## src/rtl/mult_share_arbiter.sv

```systemverilog
// mult_share_arbiter
//   One pipelined signed Q1.(BITSIZE-1) multiplier shared by NREQ requesters
//   on the fast system clock. A round-robin arbiter grants one requester per
//   cycle, captures its operands, and the product comes back PIPE cycles later
//   with a one-hot res_valid pulse that identifies its owner.
//
// Optional feature (compile-time macro): MULT_ARB_ROUND_EN
//   Defined   : round half up (add 2^(BITSIZE-2) before the shift).
//   Undefined : plain truncation toward -inf. Latency is the same in both.
//
// Ports
//   clk        system clock, single domain
//   rst        synchronous active-high reset
//   req        per-requester request
//   op_a/op_b  operands, requester i at [i*BITSIZE +: BITSIZE], signed
//   gnt        one-hot 1-cycle pulse: operands of i captured this cycle
//   res_valid  one-hot 1-cycle pulse: result belongs to requester i
//   result     signed product, zero unless res_valid != 0
//   busy       1 while any product is in flight
//
// Handshake: req[i] is held high with stable operands until gnt[i] is seen.
// gnt[i] marks the cycle the operands were taken; a req[i] still high when
// the next clock edge samples it counts as a fresh request. Dropping req[i]
// before gnt[i] withdraws the request with no grant and no result.
module mult_share_arbiter #(
  parameter int BITSIZE = 16,
  parameter int NREQ    = 4,
  parameter int PIPE    = 2
) (
  input  logic                      clk,
  input  logic                      rst,
  input  logic [NREQ-1:0]           req,
  input  logic [NREQ*BITSIZE-1:0]   op_a,
  input  logic [NREQ*BITSIZE-1:0]   op_b,
  output logic [NREQ-1:0]           gnt,
  output logic [NREQ-1:0]           res_valid,
  output logic [BITSIZE-1:0]        result,
  output logic                      busy
);

  localparam int PW = $clog2(NREQ);
  localparam int DW = 2 * BITSIZE;

  // Largest representable positive result, sign-extended to product width.
  localparam logic signed [DW-1:0] MAXQ =
    {{(DW-BITSIZE+1){1'b0}}, {(BITSIZE-1){1'b1}}};

  // ---------------- round-robin arbiter ----------------
  logic [PW-1:0] ptr;
  logic [PW-1:0] cand;
  logic [PW-1:0] win_idx;
  logic          win_valid;

  // Search starts at ptr; the first requester found keeps the win.
  always_comb begin
    win_valid = 1'b0;
    win_idx   = '0;
    cand      = '0;
    for (int k = 0; k < NREQ; k++) begin
      cand = PW'((int'(ptr) + k) % NREQ);
      if (!win_valid && req[cand]) begin
        win_valid = 1'b1;
        win_idx   = cand;
      end
    end
  end

  always_ff @(posedge clk) begin
    if (rst) begin
      ptr <= '0;
      gnt <= '0;
    end else begin
      gnt <= win_valid ? (NREQ'(1) << win_idx) : '0;
      if (win_valid) begin
        ptr <= (win_idx == PW'(NREQ-1)) ? '0 : win_idx + 1'b1;
      end
    end
  end

  // ---------------- stage 0: operand capture ----------------
  logic                      s0_v;
  logic [PW-1:0]             s0_tag;
  logic signed [BITSIZE-1:0] s0_a;
  logic signed [BITSIZE-1:0] s0_b;

  always_ff @(posedge clk) begin
    if (rst) begin
      s0_v   <= 1'b0;
      s0_tag <= '0;
      s0_a   <= '0;
      s0_b   <= '0;
    end else begin
      s0_v <= win_valid;
      if (win_valid) begin
        s0_tag <= win_idx;
        s0_a   <= op_a[int'(win_idx)*BITSIZE +: BITSIZE];
        s0_b   <= op_b[int'(win_idx)*BITSIZE +: BITSIZE];
      end
    end
  end

  logic signed [DW-1:0] m_p;
  assign m_p = s0_a * s0_b;

  // ---------------- product delay line ----------------
  // Stage 0 plus PIPE-1 product stages plus the output register give exactly
  // PIPE cycles from the gnt cycle to the res_valid cycle.
  logic                 last_v;
  logic [PW-1:0]        last_tag;
  logic signed [DW-1:0] last_p;
  logic                 line_busy;

  generate
    if (PIPE > 1) begin : g_line
      logic                 pv   [PIPE-1];
      logic [PW-1:0]        ptag [PIPE-1];
      logic signed [DW-1:0] pp   [PIPE-1];

      always_ff @(posedge clk) begin
        if (rst) begin
          for (int s = 0; s < PIPE-1; s++) begin
            pv[s]   <= 1'b0;
            ptag[s] <= '0;
            pp[s]   <= '0;
          end
        end else begin
          pv[0]   <= s0_v;
          ptag[0] <= s0_tag;
          pp[0]   <= m_p;
          for (int s = 1; s < PIPE-1; s++) begin
            pv[s]   <= pv[s-1];
            ptag[s] <= ptag[s-1];
            pp[s]   <= pp[s-1];
          end
        end
      end

      always_comb begin
        line_busy = 1'b0;
        for (int s = 0; s < PIPE-1; s++) begin
          line_busy = line_busy | pv[s];
        end
      end

      assign last_v   = pv[PIPE-2];
      assign last_tag = ptag[PIPE-2];
      assign last_p   = pp[PIPE-2];
    end else begin : g_direct
      assign line_busy = 1'b0;
      assign last_v    = s0_v;
      assign last_tag  = s0_tag;
      assign last_p    = m_p;
    end
  endgenerate

  assign busy = s0_v | line_busy;

  // ---------------- scale, round, saturate ----------------
  logic signed [DW-1:0] adj_p;
  logic signed [DW-1:0] q;
  logic [BITSIZE-1:0]   scaled;

`ifdef MULT_ARB_ROUND_EN
  localparam logic signed [DW-1:0] HALF =
    {{(DW-BITSIZE+1){1'b0}}, 1'b1, {(BITSIZE-2){1'b0}}};
  assign adj_p = last_p + HALF;
`else
  assign adj_p = last_p;
`endif

  // Only (-1)*(-1) can exceed the positive range; clamp instead of wrapping.
  always_comb begin
    q      = adj_p >>> (BITSIZE-1);
    scaled = (q > MAXQ) ? {1'b0, {(BITSIZE-1){1'b1}}} : q[BITSIZE-1:0];
  end

  always_ff @(posedge clk) begin
    if (rst) begin
      res_valid <= '0;
      result    <= '0;
    end else begin
      res_valid <= last_v ? (NREQ'(1) << last_tag) : '0;
      result    <= last_v ? scaled : '0;
    end
  end

endmodule

```

## config.mk

```make
export PLATFORM = ihp-sg13g2
export DESIGN_NAME = mult_share_arbiter
export DESIGN_NICKNAME = d
export VERILOG_FILES = /design/src/rtl/mult_share_arbiter.sv
export SDC_FILE = /design/constraint.sdc
export NUM_CORES = 1
export LEC_CHECK = 0
export BUFFER_PORTS_ARGS = -buffer_cell sg13g2_buf_2
export CAP_MARGIN = 20
export CORE_MARGIN = 20
export CORE_UTILIZATION = 47
export CTS_CLUSTER_SIZE = 6
export DETAILED_ROUTE_END_ITERATION = 7
export PLACE_DENSITY = 0.78
export SETUP_SLACK_MARGIN = 0.2
export SYNTH_ARGS = -nofsm -noshare
export SYNTH_HDL_FRONTEND = slang
export SYNTH_SLANG_ARGS = --single-unit
```

## constraint.sdc

```tcl
create_clock -name clk -period 3.5 [get_ports clk]
set_clock_uncertainty 0.2 [all_clocks]
set_input_delay 0.7 -clock clk [delete_from_list [all_inputs] [get_ports clk]]
set_output_delay 0.7 -clock clk [all_outputs]
set_load 0.05 [all_outputs]
```

## ihp-sg13g2_excerpts/config.mk

```make
# From ihp-sg13g2/config.mk (excerpt)
# A value set with ?= is a default, which the design's own settings replace.
export DONT_USE_CELLS += \
sg13g2_lgcp_1 \
sg13g2_sighold \
sg13g2_slgcp_1 \
sg13g2_dfrbp_2
export IO_PLACER_V ?= Metal2
export IO_PLACER_H ?= Metal3
export CORE_MARGIN ?= 17.5
export PLACE_DENSITY ?= 0.65
export MIN_ROUTING_LAYER    ?= Metal2
export MAX_ROUTING_LAYER    ?= Metal5
```

## ihp-sg13g2_excerpts/tech.lef

```lef
# From ihp-sg13g2/lef/sg13g2_tech.lef (excerpt)
LAYER Metal2
  TYPE ROUTING ;
  DIRECTION VERTICAL ;
  PITCH 0.48 ;
  WIDTH 0.20 ;
END Metal2
LAYER Metal3
  TYPE ROUTING ;
  DIRECTION HORIZONTAL ;
  PITCH 0.42 ;
  WIDTH 0.20 ;
END Metal3
LAYER Metal4
  TYPE ROUTING ;
  DIRECTION VERTICAL ;
  PITCH 0.48 ;
  WIDTH 0.20 ;
END Metal4
LAYER Metal5
  TYPE ROUTING ;
  DIRECTION HORIZONTAL ;
  PITCH 0.42 ;
  WIDTH 0.20 ;
END Metal5
# From ihp-sg13g2/lef/sg13g2_stdcell.lef (excerpt)
SITE CoreSite
  CLASS CORE ;
  SIZE 0.48 BY 3.78 ;
END CoreSite
```

## ihp-sg13g2_excerpts/setRC.tcl

```tcl
# From ihp-sg13g2/setRC.tcl (excerpt)
# kohm/um and pF/um, for estimates until the routed wires are extracted.
set_layer_rc -layer Metal2 -resistance 2.53519E-03 -capacitance 1.69121E-04
set_layer_rc -layer Metal3 -resistance 1.54329E-03 -capacitance 1.82832E-04
set_layer_rc -layer Metal4 -resistance 6.31424E-04 -capacitance 1.66454E-04
set_layer_rc -layer Metal5 -resistance 6.84051E-04 -capacitance 8.57431E-05
set_wire_rc -signal -resistance 2.07259E-03 -capacitance 1.73072E-04
set_wire_rc -clock -resistance 2.48603E-03 -capacitance 1.44812E-04
```

## ihp-sg13g2_excerpts/cells.lib

```liberty
/* An excerpt, not the whole library; the values are those that the flow read. It holds, for a
   selection of cell families, the type with the most instances after synthesis of the first run.
   Some cells of the worst setup path after synthesis of the first run are included. Some of that
   path's arcs have their delay table, in full. Other cells, attributes and tables are omitted. */
/* ihp-sg13g2/lib/sg13g2_stdcell_typ_1p20V_25C.lib */
library (sg13g2_stdcell_typ_1p20V_25C) {
  delay_model : table_lookup;
  capacitive_load_unit (1,pf);
  leakage_power_unit : "1pW";
  time_unit : "1ns";
  voltage_unit : "1V";
  nom_temperature : 25;
  nom_voltage : 1.2;
  operating_conditions (sg13g2_stdcell_typ_1p20V_25C) {
    process : 1;
    temperature : 25;
    voltage : 1.2;
  }
  lu_table_template (TIMING_DELAY_7x7ds1) {
    variable_1 : input_net_transition;
    variable_2 : total_output_net_capacitance;
  }
  cell (sg13g2_a21oi_2) {
    area : 14.5152;
    pin (Y) {
      direction : "output";
      function : "!((A1*A2)+B1)";
      timing () {
        related_pin : "A2";
        timing_sense : negative_unate;
        timing_type : combinational;
        cell_fall (TIMING_DELAY_7x7ds1) {
          index_1 ("0.0186, 0.0966, 0.174, 0.3294, 0.6408, 1.263, 2.5074");
          index_2 ("0.001, 0.0468, 0.078, 0.1296, 0.216, 0.36, 0.6");
          values ( \
            "0.0407251, 0.137925, 0.202065, 0.307787, 0.48467, 0.778815, 1.269", \
            "0.0687005, 0.175312, 0.239961, 0.345859, 0.522582, 0.817359, 1.30722", \
            "0.0866366, 0.20758, 0.274904, 0.381935, 0.558917, 0.853367, 1.34405", \
            "0.11129, 0.26087, 0.336004, 0.449969, 0.630277, 0.925324, 1.41572", \
            "0.144108, 0.344108, 0.436008, 0.566609, 0.763178, 1.06845, 1.56157", \
            "0.187736, 0.467709, 0.587161, 0.751876, 0.984449, 1.32542, 1.84446", \
            "0.247789, 0.635837, 0.80511, 1.02643, 1.32488, 1.7403, 2.3329" \
          );
        }
      }
    }
    pin (A1) {
      direction : "input";
      capacitance : 0.00581304;
      rise_capacitance : 0.00575811;
      fall_capacitance : 0.00586796;
    }
    pin (A2) {
      direction : "input";
      capacitance : 0.00608028;
      rise_capacitance : 0.00617136;
      fall_capacitance : 0.0059892;
    }
    pin (B1) {
      direction : "input";
      capacitance : 0.00564011;
      rise_capacitance : 0.00578165;
      fall_capacitance : 0.00549856;
    }
  }
  cell (sg13g2_nand2_1) {
    area : 7.2576;
    cell_leakage_power : 81.2456;
    pin (Y) {
      direction : "output";
      function : "!(A*B)";
    }
    pin (A) {
      direction : "input";
      capacitance : 0.00288593;
      rise_capacitance : 0.00292764;
      fall_capacitance : 0.00284422;
    }
    pin (B) {
      direction : "input";
      capacitance : 0.00297812;
      rise_capacitance : 0.00309603;
      fall_capacitance : 0.0028602;
    }
  }
  cell (sg13g2_nor2_1) {
    area : 7.2576;
    cell_leakage_power : 82.9235;
    pin (Y) {
      direction : "output";
      function : "!(A+B)";
    }
    pin (A) {
      direction : "input";
      capacitance : 0.00304068;
      rise_capacitance : 0.00301218;
      fall_capacitance : 0.00306918;
    }
    pin (B) {
      direction : "input";
      capacitance : 0.00291906;
      rise_capacitance : 0.00299277;
      fall_capacitance : 0.00284534;
    }
  }
  cell (sg13g2_o21ai_1) {
    area : 9.072;
    cell_leakage_power : 126.64;
    pin (Y) {
      direction : "output";
      function : "!((A1+A2)*B1)";
      timing () {
        related_pin : "A2";
        timing_sense : negative_unate;
        timing_type : combinational;
        cell_fall (TIMING_DELAY_7x7ds1) {
          index_1 ("0.0186, 0.0966, 0.174, 0.3294, 0.6408, 1.263, 2.5074");
          index_2 ("0.001, 0.0234, 0.039, 0.0648, 0.108, 0.18, 0.3");
          values ( \
            "0.0393224, 0.133673, 0.19786, 0.304057, 0.481726, 0.777599, 1.27088", \
            "0.0625656, 0.168741, 0.233757, 0.340186, 0.518086, 0.81456, 1.30742", \
            "0.0752713, 0.197652, 0.26575, 0.373535, 0.551716, 0.848064, 1.34173", \
            "0.0903018, 0.244209, 0.320506, 0.435625, 0.617644, 0.914489, 1.40805", \
            "0.105905, 0.314431, 0.408094, 0.540585, 0.739224, 1.04678, 1.54334", \
            "0.119384, 0.412472, 0.536391, 0.703169, 0.938571, 1.28172, 1.80436", \
            "0.127418, 0.532428, 0.707497, 0.935265, 1.23622, 1.65535, 2.25106" \
          );
        }
      }
    }
    pin (A1) {
      direction : "input";
      capacitance : 0.00337155;
      rise_capacitance : 0.00346418;
      fall_capacitance : 0.00327892;
    }
    pin (A2) {
      direction : "input";
      capacitance : 0.0033406;
      rise_capacitance : 0.00352754;
      fall_capacitance : 0.00315366;
    }
    pin (B1) {
      direction : "input";
      capacitance : 0.00320963;
      rise_capacitance : 0.00329962;
      fall_capacitance : 0.00311964;
    }
  }
  cell (sg13g2_or2_1) {
    area : 9.072;
    pin (X) {
      direction : "output";
      function : "(A+B)";
      timing () {
        related_pin : "B";
        timing_sense : positive_unate;
        timing_type : combinational;
        cell_fall (TIMING_DELAY_7x7ds1) {
          index_1 ("0.0186, 0.0966, 0.174, 0.3294, 0.6408, 1.263, 2.5074");
          index_2 ("0.001, 0.0234, 0.039, 0.0648, 0.108, 0.18, 0.3");
          values ( \
            "0.0860163, 0.150795, 0.186651, 0.244755, 0.340859, 0.500857, 0.767174", \
            "0.117977, 0.183621, 0.219802, 0.277703, 0.373874, 0.533891, 0.800031", \
            "0.140645, 0.207804, 0.244218, 0.302437, 0.398807, 0.558768, 0.825166", \
            "0.173712, 0.24389, 0.280525, 0.338969, 0.435678, 0.595908, 0.862273", \
            "0.219241, 0.296161, 0.333912, 0.39195, 0.488291, 0.648049, 0.914875", \
            "0.278542, 0.368128, 0.406942, 0.465618, 0.561354, 0.720658, 0.987016", \
            "0.355177, 0.464747, 0.507278, 0.568846, 0.667107, 0.827075, 1.09223" \
          );
        }
      }
    }
    pin (A) {
      direction : "input";
      capacitance : 0.00246875;
      rise_capacitance : 0.0024593;
      fall_capacitance : 0.00247819;
    }
    pin (B) {
      direction : "input";
      capacitance : 0.00229712;
      rise_capacitance : 0.00234896;
      fall_capacitance : 0.00224527;
    }
  }
  cell (sg13g2_xnor2_1) {
    area : 14.5152;
    cell_leakage_power : 194.767;
    pin (Y) {
      direction : "output";
      function : "!(A^B)";
    }
    pin (A) {
      direction : "input";
      capacitance : 0.00562179;
      rise_capacitance : 0.00565498;
      fall_capacitance : 0.0055886;
    }
    pin (B) {
      direction : "input";
      capacitance : 0.00508831;
      rise_capacitance : 0.00510961;
      fall_capacitance : 0.00506701;
    }
  }
}
```

## Word level (Yosys, flattened, before mapping)

Memories as Yosys holds them, arrays and structs flattened.
Cells that the tools add are included.

- Memories: 3
- Input bits: 134
- Bits in writable memories: 35
- Register bits after elaboration: 61

Memory list:

| name | words | width | read ports | clocked after Yosys merged registers in | wr ports | RTL line | text |
|---|---|---|---|---|---|---|---|
| g_line.pp | 1 | 32 | 1 | 0 | 1 | 117 | `logic signed [DW-1:0] pp [PIPE-1];` |
| g_line.ptag | 1 | 2 | 1 | 0 | 1 | 116 | `logic [PW-1:0] ptag [PIPE-1];` |
| g_line.pv | 1 | 1 | 1 | 0 | 1 | 115 | `logic pv [PIPE-1];` |

- Bitwise logic cells: 3
- Shift-type cells: 4
- Reduce and logical (&&, ||, !) cells: 12
- Equal/unequal tests: 1
- $mul: 1
- Add/subtract/negate cells: 4
- Order comparisons: 5
- Mux-type cells: 27

Operators by type and width:

| kind | count |
|---|---|
| $shiftx 64x7->16 | 2 |
| $mul 16x16->32 | 1 |
| $mux 32 | 1 |
| $reduce_or 32->1 | 1 |
| $gt 17x16->1 const B | 1 |
| $mux 1 | 15 |
| $mux 15 | 1 |
| $lt 2x3->1 const B | 4 |
| $mux 2 | 6 |
| $bmux 1 s2 | 4 |
| $shl 1x2->4 const A | 2 |
| $reduce_or 2->1 | 3 |
| $add 2x1->2 const B | 2 |
| $add 2x2->2 const B | 2 |
| $logic_and 1x1->1 | 3 |
| $logic_not 1->1 | 3 |
| $reduce_or 3->1 | 1 |
| $eq 2x2->1 const B | 1 |
| $not 1->1 | 2 |
| $or 1x1->1 | 1 |
| $reduce_or 1->1 | 1 |

## Longest topological paths before layout

Gate-level depths: netlist of the first run.

- Depth in word-level cells: 14
- Depth in mapped cells: 32
- Gate-level depth less buffers: 24

## Worst setup path after synthesis of the first run

OpenSTA, ideal clock, no wires.

- Path type: register to register
- From: register s0_b[9]
- To: memory g_line.pp[0][30] (netlist name)
- Cell stages (with the launch flop): 33
- Library setup time: 0.124 ns
- Arrival: 3.505 ns
- Slack: -0.329 ns
- Cells stage by stage: dfrbpq_1 > buf_8 > buf_8 > nand4_1 > o21ai_1 > buf_2 > xor2_1 > xnor2_1 > nand2b_1 > buf_2 > a221oi_1 > nor4_2 > xor2_1 > xor2_1 > xnor2_1 > a221oi_1 > or3_1 > buf_1 > nor2_1 > nor4_2 > o21ai_1 > buf_4 > or2_1 > buf_4 > a221oi_1 > o21ai_1 > a21oi_2 > o21ai_1 > o21ai_1 > buf_4 > a21oi_2 > or3_1 > a21oi_2

- Cells in the longest elaborated chain, start to end: 2

RTL lines:

| element | RTL line | text |
|---|---|---|
| start, declared | 84 | `logic signed [BITSIZE-1:0] s0_b;` |
| start signal, assigned | 97 | `s0_b <= op_b[int'(win_idx)*BITSIZE +: BITSIZE];` |
| $mul 16x16->32 | 103 | `assign m_p = s0_a * s0_b;` |
| $mux 32 (no source line) | -- |  |
| end, declared | 117 |  |

No other way between the ends.

## Final worst setup path of the first run

- From: register s0_a[4]
- To: memory g_line.pp[0][31] (netlist name)

- Cells in the longest elaborated chain, start to end: 2

RTL lines:

| element | RTL line | text |
|---|---|---|
| start, declared | 83 | `logic signed [BITSIZE-1:0] s0_a;` |
| start signal, assigned | 96 | `s0_a <= op_a[int'(win_idx)*BITSIZE +: BITSIZE];` |
| $mul 16x16->32 | 103 |  |
| $mux 32 (no source line) | -- |  |

No other way between the ends.

## The excerpt's cells in the synthesized netlist of the first run

Cells by type:

| cell | count | total area (sq um) |
|---|---|---|
| nand2_1 | 446 | 3236.9 |
| xnor2_1 | 385 | 5588.4 |
| o21ai_1 | 226 | 2050.3 |
| nor2_1 | 198 | 1437.0 |
| or2_1 | 76 | 689.5 |
| a21oi_2 | 7 | 101.6 |
| other types (31) | 1219 | 16592.6 |
| all cells | 2557 | 29696.2 |

## Cell delays on the worst setup path before layout of the first run

OpenSTA, ideal clock, no wires.

- Path type: register to register
- Clock arrival at the launching flip-flop: 0.0000 ns

Arc by arc:

| cell | arc | edges | slew at the input (ns) | load capacitance (pF) | cell delay (ns) | arrival at the output (ns) |
|---|---|---|---|---|---|---|
| dfrbpq_1 | CLK to Q | rise to rise | 0.0000 | 0.0087 | 0.1698 | 0.1698 |
| buf_8 | A to X | rise to rise | 0.0467 | 0.0147 | 0.0749 | 0.2447 |
| buf_8 | A to X | rise to rise | 0.0223 | 0.0329 | 0.0701 | 0.3148 |
| nand4_1 | B to Y | rise to fall | 0.0299 | 0.0031 | 0.0919 | 0.4067 |
| o21ai_1 | B1 to Y | fall to rise | 0.0769 | 0.0027 | 0.0508 | 0.4576 |
| buf_2 | A to X | rise to rise | 0.0694 | 0.0182 | 0.1070 | 0.5646 |
| xor2_1 | A to X | rise to rise | 0.0500 | 0.0051 | 0.1112 | 0.6758 |
| xnor2_1 | B to Y | rise to rise | 0.0739 | 0.0110 | 0.1291 | 0.8048 |
| nand2b_1 | A_N to Y | rise to rise | 0.1331 | 0.0027 | 0.1003 | 0.9051 |
| buf_2 | A to X | rise to rise | 0.0423 | 0.0148 | 0.0887 | 0.9938 |
| a221oi_1 | C1 to Y | rise to fall | 0.0426 | 0.0058 | 0.0454 | 1.0392 |
| nor4_2 | A to Y | fall to rise | 0.0832 | 0.0052 | 0.1576 | 1.1968 |
| [9 not listed] | -- | -- | -- | -- | -- | -- |
| buf_4 | A to X | fall to fall | 0.0511 | 0.0156 | 0.0882 | 2.4283 |
| or2_1 | B to X | fall to fall | 0.0281 | 0.0036 | 0.0973 | 2.5256 |
| buf_4 | A to X | fall to fall | 0.0298 | 0.0088 | 0.0732 | 2.5988 |
| a221oi_1 | B2 to Y | fall to rise | 0.0225 | 0.0065 | 0.1580 | 2.7568 |
| o21ai_1 | A2 to Y | rise to fall | 0.1505 | 0.0142 | 0.1407 | 2.8975 |
| a21oi_2 | A1 to Y | fall to rise | 0.1064 | 0.0092 | 0.0950 | 2.9925 |
| o21ai_1 | A1 to Y | rise to fall | 0.0688 | 0.0031 | 0.0731 | 3.0656 |
| o21ai_1 | B1 to Y | fall to rise | 0.0437 | 0.0039 | 0.0446 | 3.1102 |
| buf_4 | A to X | rise to rise | 0.0770 | 0.0183 | 0.1163 | 3.2266 |
| a21oi_2 | A2 to Y | rise to fall | 0.0378 | 0.0059 | 0.0582 | 3.2847 |
| or3_1 | A to X | fall to fall | 0.0468 | 0.0060 | 0.1594 | 3.4441 |
| a21oi_2 | A2 to Y | fall to rise | 0.0435 | 0.0014 | 0.0610 | 3.5052 |

- Arrival: 3.5052 ns
- Data required time: 3.1757 ns
- Slack: -0.3294 ns

==> results of run 1 <==
-- power breakdown --
group	total (mW)	switching, mW	internal, mW
Combinational	7.09	3.77	3.32
Sequential	1.58	0.0721	1.51
Clock	1.06	0.366	0.697
-- final cells by class --
class / count / area, sq um
clock buffer: 17 / 749.3
inverter: 80 / 435.5
clock inverter: 15 / 81.65
tie: 81 / 587.9
timing repair buffer: 1188 / 9524
multi-input combinational: 2166 / 23190
fill: 3265 / 23120
sequential: 81 / 3988
-- worst register-to-register path: cells and delay by family, from the launching register on --
| family | cells | stage delay (ns) |
|---|---|---|
| compound gates | 10 | 1.15 |
| simple gates | 8 | 1.00 |
| buf+inv | 7 | 0.75 |
| xor+xnor | 5 | 0.65 |
| flops | 1 | 0.22 |
| mux | 1 | 0.13 |
-- Yosys cell counts --
| cell | number | area [sq um] |
|---|---|---|
| a21o_1 | 47 | 596.9 |
| a21oi_1 | 191 | 1733 |
| a21oi_2 | 7 | 101.6 |
| a221oi_1 | 21 | 304.8 |
| a22oi_1 | 50 | 542.4 |
| and2_1 | 76 | 689.5 |
| and3_1 | 13 | 165.1 |
| and3_2 | 2 | 25.40 |
| and4_1 | 5 | 72.58 |
| buf_1 | 147 | 1067 |
| buf_16 | 1 | 45.36 |
| buf_2 | 40 | 362.9 |
| buf_4 | 23 | 333.8 |
| buf_8 | 18 | 424.6 |
| dfrbpq_1 | 81 | 3968 |
| inv_1 | 80 | 435.5 |
| mux2_1 | 12 | 217.7 |
| mux4_1 | 32 | 1219 |
| nand2_1 | 446 | 3237 |
| nand2_2 | 9 | 97.98 |
| nand2b_1 | 63 | 571.5 |
| nand3_1 | 40 | 362.9 |
| nand3b_1 | 10 | 127.0 |
| nand4_1 | 36 | 391.9 |
| nor2_1 | 198 | 1437 |
| nor2_2 | 2 | 21.77 |
| nor2b_1 | 40 | 362.9 |
| nor3_1 | 26 | 235.9 |
| nor4_1 | 4 | 43.55 |
| nor4_2 | 2 | 43.55 |
| o21ai_1 | 226 | 2050 |
| or2_1 | 76 | 689.5 |
| or3_1 | 6 | 76.20 |
| or4_1 | 3 | 43.55 |
| tiehi | 1 | 7.258 |
| xnor2_1 | 385 | 5588 |
| xor2_1 | 138 | 2003 |
-- placed cells by master, fill, tap and decap left out, types with 24 or more instances in the layout --
cell type,synthesis,layout
buf_1,147,914
nand2_1,446,436
xnor2_1,385,385
buf_2,40,238
o21ai_1,226,226
nor2_1,198,188
a21oi_1,191,182
xor2_1,138,138
inv_1,80,95
tiehi,1,81
or2_1,76,76
and2_1,76,76
dfrbpq_1,81,70
nand2b_1,63,63
a22oi_1,50,50
a21o_1,47,47
nand3_1,40,40
nor2b_1,40,39
nand4_1,36,36
mux4_1,32,32
nor3_1,26,26
buf_8,18,24
-- kinds of logic after synthesis --
logic type | after synthesis | share of synthesized area
DFF | 81 | 0.1336
and+or+nand+nor | 1057 | 0.2928
muxes | 44 | 0.04839
buffers and inverters | 309 | 0.08988
other | 1 | 0.0002444
xor gates and xnor gates | 523 | 0.2556
AOI/OAI and AO/OA | 542 | 0.1794
-- stage by stage --
step	hold WS, ns	power (mW)	area (sq um)	setup slack, ns
floorplan	0.04691	6.239	30350	-0.2353
global placement	0.06457	7.957	36830	-0.6262
detailed placement	0.06622	8.280	36830	-0.9267
CTS	0.07274	9.549	38200	-0.5815
global route	0.07829	10.47	38560	-0.9537
finish	0.07390	9.742	38560	-0.7136
-- metal layers --
layer / GRT usage / routed length, microns
Metal5: 0 / 24
Metal4: 0.006833 / 6374
Metal3: 0.1773 / 32640
Metal2: 0.2889 / 37860
-- final timing paths --
path	start	endpoint	slack (ns)	cells past startpoint
max	s0_a[4]	g_line.pp[0][31]	-0.71	31
min	s0_tag[1]	g_line.ptag[0][1]	0.07	1
max reg2reg	s0_a[4]	g_line.pp[0][31]	-0.71	31
min reg2reg	s0_tag[1]	g_line.ptag[0][1]	0.07	1
-- sequential cells by signal (all words and copies together), names as in the netlist --
register / count
g_line.pp: 17
g_line.ptag: 2
g_line.pv: 1
gnt: 4
ptr: 2
res_valid: 4
result: 16
s0_a: 16
s0_b: 16
s0_tag: 2
s0_v: 1
-- timing repair --
| action | in CTS | in global routing |
|---|---|---|
| hold endpoints to repair | 0 | 0 |
| pin swaps | 67 | 52 |
| setup buffers | 49 | 31 |
| resized for setup | 48 | 22 |
| setup endpoints to repair | 17 | 17 |
==> impl_metrics.env, run 1 <==
export IMPL_rsz0062_at_grt="yes"
export IMPL_relSlewSlack=0.7851
export IMPL_grt_pass1_vias=19240
export IMPL_antenna_found_initial=0
export IMPL_endpoint_kind="register"
export IMPL_die_w_microns=291.4
export IMPL_fin_util=0.6251
export IMPL_cp_arrival_ns=4.18
export IMPL_fmax_ghz=0.2373
export IMPL_tns_ns=-6.305
export IMPL_cp_start_kind="register"
export IMPL_post_route_min_period_ns=4.214
export IMPL_die_h_microns=291.4
export IMPL_fin_ws_ns=-0.7136
export IMPL_area_growth_pct=29.83
export IMPL_routed_via_density=5.684
export IMPL_cts_max_level=4
export IMPL_holdBufCountCts=0
export IMPL_avgSynthCellArea_sq_um=11.61
export IMPL_floorplan_die_area_sq_um=84900
export IMPL_wl_per_cell_microns=21.20
export IMPL_cpMostUsedCell="o21ai_1"
export IMPL_worstPathRequired_ns=3.47
export IMPL_drcViolationCount=0
export IMPL_cts_clk_slew_worst_paths_ns=0.03
export IMPL_ys_seq_elements=81
export IMPL_grt_pass1_wl_microns=119900
export IMPL_grt_max_degree=17
export IMPL_ys_warn_count=1
export IMPL_syn_instance_count=2557
export IMPL_criticalPathCategory="register to register"
export IMPL_finalCritPeriodShare=1.204
export IMPL_yosysUniqueCellTypes=37
export IMPL_cp_max_fo=6
export IMPL_setup_viol=14
export IMPL_place_congestion=0.6316
export IMPL_tightestPinTransition_ns=0.5388
export IMPL_cpMaxStageDelayCell="a221oi_1"
export IMPL_start_util=0.4815
export IMPL_clockBufferDepth=2
export IMPL_slew_violations=0
export IMPL_grt_util_all_layers=0.1152
export IMPL_io_pin_count=159
export IMPL_dp_cells=3516
export IMPL_antenna_left=0
export IMPL_outcome="finished, violations left"
export IMPL_portBuffers=158
export IMPL_clockRootBuffer="buf_8"
export IMPL_clock_sinks=81
export IMPL_tapCellCount=0
export IMPL_dr_pass1_iters=5
export IMPL_fin_cells=3628
export IMPL_hold_viol=0
export IMPL_vias=20620
export IMPL_crit_family="compound AO/OA/AOI/OAI gates"
export IMPL_drv_fanout=1
export IMPL_syn_area_sq_um=29700
export IMPL_nets=3749
export IMPL_seq_area_frac_synth=0.1336
export IMPL_diodes=0
export IMPL_drive_above_1_share=0.09813
export IMPL_min_path_type="register to register"
export IMPL_dp_hpwl_microns=63340
export IMPL_power_leakage_nw=1690
export IMPL_cts_tree="done"
export IMPL_cts_buffers=17
export IMPL_rows=65
export IMPL_drt_iter0_drc=1469
export IMPL_drt_total_wl_microns=76910
export IMPL_power_density_nw_per_um2=252.7
export IMPL_critPathMaxStageDelay_ns=0.26
export IMPL_crit_buf_inv=7
export IMPL_core_sq_um=61680
export IMPL_violations="max-fanout violations, negative setup slack"
export IMPL_maxCapViolCount=0
export IMPL_grt_overflow_total=0
export IMPL_clock_latency_ns=0.30
export IMPL_vdd_drop_max_mv=8.193
Power figures use the tool's default switching activity.
==> run 2, diff against run 1 <==
--- a/config.mk
+++ b/config.mk
@@ -11,7 +11,7 @@
 export CORE_UTILIZATION = 47
 export CTS_CLUSTER_SIZE = 6
 export DETAILED_ROUTE_END_ITERATION = 7
-export PLACE_DENSITY = 0.78
+export PLACE_DENSITY = 0.75
 export SETUP_SLACK_MARGIN = 0.2
 export SYNTH_ARGS = -nofsm -noshare
 export SYNTH_HDL_FRONTEND = slang
==> constraint.sdc (replaced) <==
create_clock -name clk -period 4.1 [get_ports clk]
set_clock_uncertainty 0.2 [all_clocks]
set_input_delay 0.205 -clock clk [delete_from_list [all_inputs] [get_ports clk]]
set_output_delay 0.205 -clock clk [all_outputs]
set_load 0.05 [all_outputs]
==> run 2 against run 1 <==
The run still ends with max-fanout violations, negative setup slack unresolved; design area decreased by 9.3%; total power fell by 21%; maximum frequency fell by 3.8%; first-iteration DRC count fell by 18%; sequential power shrank 14%; clock-buffer cell count did not move; register-to-register slack better by 0.43 ns; final cell count shrank 14%; global-route usage down 0.87 points; critical endpoint is now g_line.pp[0][16].
==> impl_metrics.env, run 2 (synthesis gave the netlist of run 1 again) <==
export IMPL_hold_viol=0
export IMPL_grt_overflow_total=0
export IMPL_die_h_microns=291.4
export IMPL_layout_common_cells="nand2_1, buf_1, xnor2_1"
export IMPL_clock_latency_ns=0.30
export IMPL_tns_ns=-0.7449
export IMPL_finalCritPeriodShare=1.068
export IMPL_criticalPathCategory="register to register"
export IMPL_violations="max-fanout violations, negative setup slack"
export IMPL_clockRootBuffer="buf_8"
export IMPL_rows=65
export IMPL_final_common_cell="nand2_1"
export IMPL_antenna_found_initial=0
export IMPL_cp_start_kind="register"
export IMPL_drcViolationCount=0
export IMPL_min_path_type="input port to register"
export IMPL_power_frac_clock=0.119
export IMPL_start_util=0.4815
export IMPL_grt_util_all_layers=0.1065
export IMPL_path_depth=38
export IMPL_fmax_ghz=0.2283
export IMPL_dr_pass1_iters=4
export IMPL_swShare=0.4407
export IMPL_combPwrFrac=0.704
export IMPL_setup_viol=7
export IMPL_regMostFlops="g_line.pp"
export IMPL_routed_via_density=5.936
export IMPL_core_sq_um=61680
export IMPL_grt_max_degree=17
export IMPL_drt_total_wl_microns=71740
export IMPL_crit_family="buffers and inverters"
export IMPL_maxCapViolCount=0
export IMPL_ff2ff_path_depth=38
export IMPL_slew_violations=0
export IMPL_cp_arrival_ns=4.36
export IMPL_portBuffers=158
export IMPL_largest_register_ffs=17
export IMPL_place_congestion=0.6293
export IMPL_p_int_mw=4.306
export IMPL_reg2reg_slack_ns=-0.28
export IMPL_worstPathRequired_ns=4.08
export IMPL_cpMostUsedCell="buf_1"
export IMPL_diodes=0
export IMPL_grt_pass1_vias=17350
export IMPL_antenna_left=0
export IMPL_rsz0062_at_grt="yes"
export IMPL_critPathMaxStageDelay_ns=0.25
export IMPL_drive_above_1_share=0.1164
export IMPL_drt_iter0_drc=1201
export IMPL_area_growth_pct=17.81
export IMPL_crit_end="g_line.pp[0][16]"
export IMPL_cts_buffers=17
export IMPL_fin_ws_ns=-0.2794
export IMPL_endpoint_kind="register"
export IMPL_drv_fanout=1
export IMPL_wl_per_cell_microns=22.88
export IMPL_tightestPinTransition_ns=0.4569
export IMPL_crit_buf_inv=22
export IMPL_cp_max_fo=8
export IMPL_power_leakage_nw=1855
export IMPL_vias=18610
export IMPL_reg2reg_from="s0_a[4]"
export IMPL_cpMaxStageDelayCell="or4_1"
export IMPL_relSlewSlack=0.8178
export IMPL_outcome="finished, violations left"
export IMPL_cts_max_level=4
export IMPL_vdd_drop_max_mv=7.084
export IMPL_fin_util=0.5672
export IMPL_tapCellCount=0
export IMPL_dp_hpwl_microns=57880
export IMPL_post_route_min_period_ns=4.379
export IMPL_fin_cells=3135
export IMPL_r2r_end="g_line.pp[0][16]"
export IMPL_p_sw_mw=3.394
export IMPL_clockBufferDepth=2
export IMPL_io_pin_count=159
export IMPL_dp_cells=2956
export IMPL_power_mw=7.701
export IMPL_hold_worst_slack_ns=0.02239
export IMPL_clock_sinks=81
export IMPL_crit_start="s0_a[4]"
export IMPL_cts_tree="done"
export IMPL_power_density_nw_per_um2=220.1
export IMPL_nets=3256
export IMPL_die_w_microns=291.4
export IMPL_p_seq_frac=0.177
export IMPL_floorplan_die_area_sq_um=84900
export IMPL_grt_pass1_wl_microns=109700
export IMPL_cts_clk_slew_worst_paths_ns=0.04
## run 2: power groups by stage
stage	combinational, mW	clock [mW]	sequential [mW]
final	5.42	0.920	1.36
after global routing	5.92	0.966	1.37
after CTS	5.16	0.935	1.36
after detailed placement	4.96	0	1.36
after global placement	4.76	0	1.36
after floorplan	3.96	0	1.34
## run 2: metal layers
layer	vias to the layer above	GRT usage	wire length (microns)
Metal5	-	0	33
Metal2	8289	0.2545	34930
Metal4	4	0.004808	4789
Metal3	785	0.1750	31990
Metal1	9531	-	-
## run 2: stage by stage
step           setup slack [ns]  instance area (sq um)
2_1_floorplan            0.2706                  30280
3_5_place_dp            -0.2910                  32490
6_report                -0.2794                  34990
3_3_place_gp            -0.1494                  32490
5_1_grt                 -0.6018                  34990
4_1_cts                0.008686                  34370
## run 2: cell type report
type                            instances  area (sq um)
Fill cell                            3560         26690
Multi-Input combinational cell       2166         23200
Timing Repair Buffer                  695          5933
Sequential cell                        81          4004
Clock buffer                           17         749.3
Tie cell                               81         587.9
Inverter                               80         435.5
Clock inverter                         15         81.65
## run 2: how the worst min path moves through the flow
| stage | to | depth (start not counted) | from | slack [ns] |
|---|---|---|---|---|
| 6_report | s0_b[1] | 4 | req[2] | 0.02 |
| 5_1_grt | s0_b[1] | 4 | req[2] | 0.02 |
| 4_1_cts | s0_b[1] | 4 | req[2] | 0.0005 |
| 3_5_place_dp | result[13] | 2 | g_line.pp[0][28] | 0.07 |
| 3_3_place_gp | g_line.pv[0] | 1 | s0_v | 0.06 |
| 2_1_floorplan | res_valid[0] | 1 | g_line.ptag[0][1] | 0.05 |
## run 2: what timing repair did
| item | in CTS | in global routing |
|---|---|---|
| hold endpoints to repair | 5 | 0 |
| pin swaps | 82 | 110 |
| setup buffers | 88 | 57 |
| gates resized for setup | 89 | 49 |
| hold buffers | 2 | 0 |
| setup endpoints to repair | 9 | 12 |
## run 2: worst register-to-register path: cells and delay by family (launching register included)
family,cells,stage delay (ns)
buffers and inverters,22,1.67
and+or+nand+nor,8,0.99
xor gates and xnor gates,5,0.83
AOI/OAI and AO/OA,3,0.37
DFF,1,0.20
==> run 3, diff against run 2 <==
--- a/config.mk
+++ b/config.mk
@@ -9,7 +9,6 @@
 export CAP_MARGIN = 20
 export CORE_MARGIN = 20
 export CORE_UTILIZATION = 47
-export CTS_CLUSTER_SIZE = 6
 export DETAILED_ROUTE_END_ITERATION = 7
 export PLACE_DENSITY = 0.75
 export SETUP_SLACK_MARGIN = 0.2
==> constraint.sdc (replaced) <==
create_clock -name clk -period 4.4 [get_ports clk]
set_clock_uncertainty 0.2 [all_clocks]
set_input_delay 0.22 -clock clk [delete_from_list [all_inputs] [get_ports clk]]
set_output_delay 0.22 -clock clk [all_outputs]
set_load 0.05 [all_outputs]
==> run 3 against run 2 <==
The run ends with max-fanout violations unresolved; register-to-register slack better by 0.37 ns; highest routed layer unchanged; critical path type unchanged; worst setup slack better by 0.37 ns; sequential power is 7% lower; non-clock buffer count is 178 lower; first-iteration DRC count is 15% lower.
==> impl_metrics.env, run 3 (synthesis gave the netlist of run 1 again) <==
export IMPL_clock_sinks=81
export IMPL_fin_cells=2957
export IMPL_rows=65
export IMPL_cts_tree="done"
export IMPL_die_w_microns=291.4
export IMPL_dp_cells=2795
export IMPL_power_density_nw_per_um2=206.7
export IMPL_nets=3078
export IMPL_drive_above_1_share=0.1099
export IMPL_grt_max_degree=17
export IMPL_reg2reg_slack_ns=0.09
export IMPL_whs_path_depth=4
export IMPL_fin_ws_ns=0.09206
export IMPL_grt_pass1_vias=16650
export IMPL_min_path_type="input port to register"
export IMPL_die_h_microns=291.4
export IMPL_cts_clk_slew_worst_paths_ns=0.03
export IMPL_endpoint_kind="register"
export IMPL_regMostFlops="g_line.pp"
export IMPL_power_leakage_nw=1935
export IMPL_reg2reg_from="s0_b[2]"
export IMPL_maxCapViolCount=0
export IMPL_cpMostUsedCell="buf_1"
export IMPL_core_sq_um=61680
export IMPL_drcViolationCount=0
export IMPL_grt_busiest_layer="Metal2"
export IMPL_drv_fanout=1
export IMPL_clock_latency_ns=0.30
export IMPL_rsz0062_at_grt="yes"
export IMPL_grt_overflow_total=0
export IMPL_portBuffers=158
export IMPL_fmax_ghz=0.2321
export IMPL_clockRootBuffer="buf_8"
export IMPL_drt_iter0_drc=1026
export IMPL_place_congestion=0.6308
export IMPL_layout_common_cells="nand2_1, xnor2_1, buf_1"
export IMPL_cp_max_fo=5
export IMPL_floorplan_die_area_sq_um=84900
export IMPL_metal4_usage=0.002936
export IMPL_wl_per_cell_microns=23.04
export IMPL_outcome="finished, violations left"
export IMPL_dr_pass1_iters=5
export IMPL_dp_hpwl_microns=55670
export IMPL_slew_violations=0
export IMPL_cts_buffers=17
export IMPL_clockBufferDepth=2
export IMPL_diodes=0
export IMPL_grt_pass1_wl_microns=104400
export IMPL_drt_total_wl_microns=68120
export IMPL_setup_viol=0
export IMPL_io_pin_count=159
export IMPL_start_util=0.4815
export IMPL_antenna_found_initial=0
export IMPL_worstPathRequired_ns=4.37
export IMPL_hold_start="req[3]"
export IMPL_crit_start="s0_b[2]"
export IMPL_vdd_drop_max_mv=7.297
export IMPL_violations="max-fanout violations"
export IMPL_final_common_cell="nand2_1"
export IMPL_cp_start_kind="register"
export IMPL_critPathMaxStageDelay_ns=0.23
export IMPL_cpMaxStageDelayCell="dfrbpq_2"
export IMPL_post_route_min_period_ns=4.308
export IMPL_criticalPathCategory="register to register"
export IMPL_antenna_left=0
export IMPL_cts_max_level=4
export IMPL_vias=17770
export IMPL_grt_util_all_layers=0.1009
export IMPL_routed_via_density=6.008
export IMPL_finalCritPeriodShare=0.9791
export IMPL_gr_usage_metal3=0.1727
export IMPL_tapCellCount=0
export IMPL_relSlewSlack=0.7516
export IMPL_area_growth_pct=12.34
export IMPL_tightestPinTransition_ns=0.6227
export IMPL_ff2ff_path_depth=32
export IMPL_hold_viol=0
export IMPL_largest_register_ffs=17
export IMPL_cp_arrival_ns=4.27
export IMPL_grt_use_metal2=0.2340
export IMPL_pre_cts_ws_ns=-0.1638
[run 3: layout make-up]
class / count / area, sq um
fillers: 3618 / 28320
multi-input cells: 2166 / 23180
repair buffers: 517 / 4327
flip-flops and latches: 81 / 3993
clock buffers: 17 / 749.3
tie cells: 81 / 587.9
inverters: 80 / 437.3
clock inverters: 15 / 81.65
[run 3: repair_timing]
item / 4_1_cts / 5_1_grt
pin swaps: 30 / 86
setup endpoints to repair: 6 / 13
hold buffers: 1 / 0
gates resized for setup: 30 / 68
setup buffers: 51 / 78
endpoints found under the hold margin: 3 / 0
[run 3: power breakdown]
part           switching, mW  internal [mW]  total [mW]
logic                   2.69           2.09        4.79
clock network          0.286          0.554       0.842
registers             0.0645           1.20        1.27
total                   3.04           3.85        6.90
[run 3: per-stage QoR]
step	hold WS (ns)	instance area [sq um]	total power, mW	setup TNS [ns]	util
CTS	0.02844	32520	6.608	0	0.5272
detailed placement	0.06324	31180	5.681	-0.2706	0.5055
global placement	0.06214	31180	5.522	-0.04100	0.5055
global route	0.04370	33360	7.389	-0.6812	0.5409
finish	0.06950	33360	6.896	0	0.5409
floorplan	0.04691	30280	4.940	0	-
[run 3: metal layers]
| layer | vias up | routed length (microns) |
|---|---|---|
| Metal5 | - | 72 |
| Metal4 | 15 | 3823 |
| Metal3 | 651 | 31580 |
| Metal2 | 7940 | 32640 |
| Metal1 | 9161 | - |
[run 3: critical path: cells and delay by family, from the launching register on]
| kind | cells | cell delay (ns) |
|---|---|---|
| AO/OA/AOI/OAI | 5 | 0.83 |
| XOR/XNOR | 5 | 0.76 |
| buffers and inverters | 12 | 1.08 |
| flip-flops | 1 | 0.23 |
| AND/OR/NAND/NOR | 10 | 1.07 |
[run 3: worst paths after layout]
path,endpoint
hold / removal,s0_b[15]
hold reg to reg,result[11]
setup reg to reg,g_line.pp[0][23]
setup / recovery,g_line.pp[0][23]
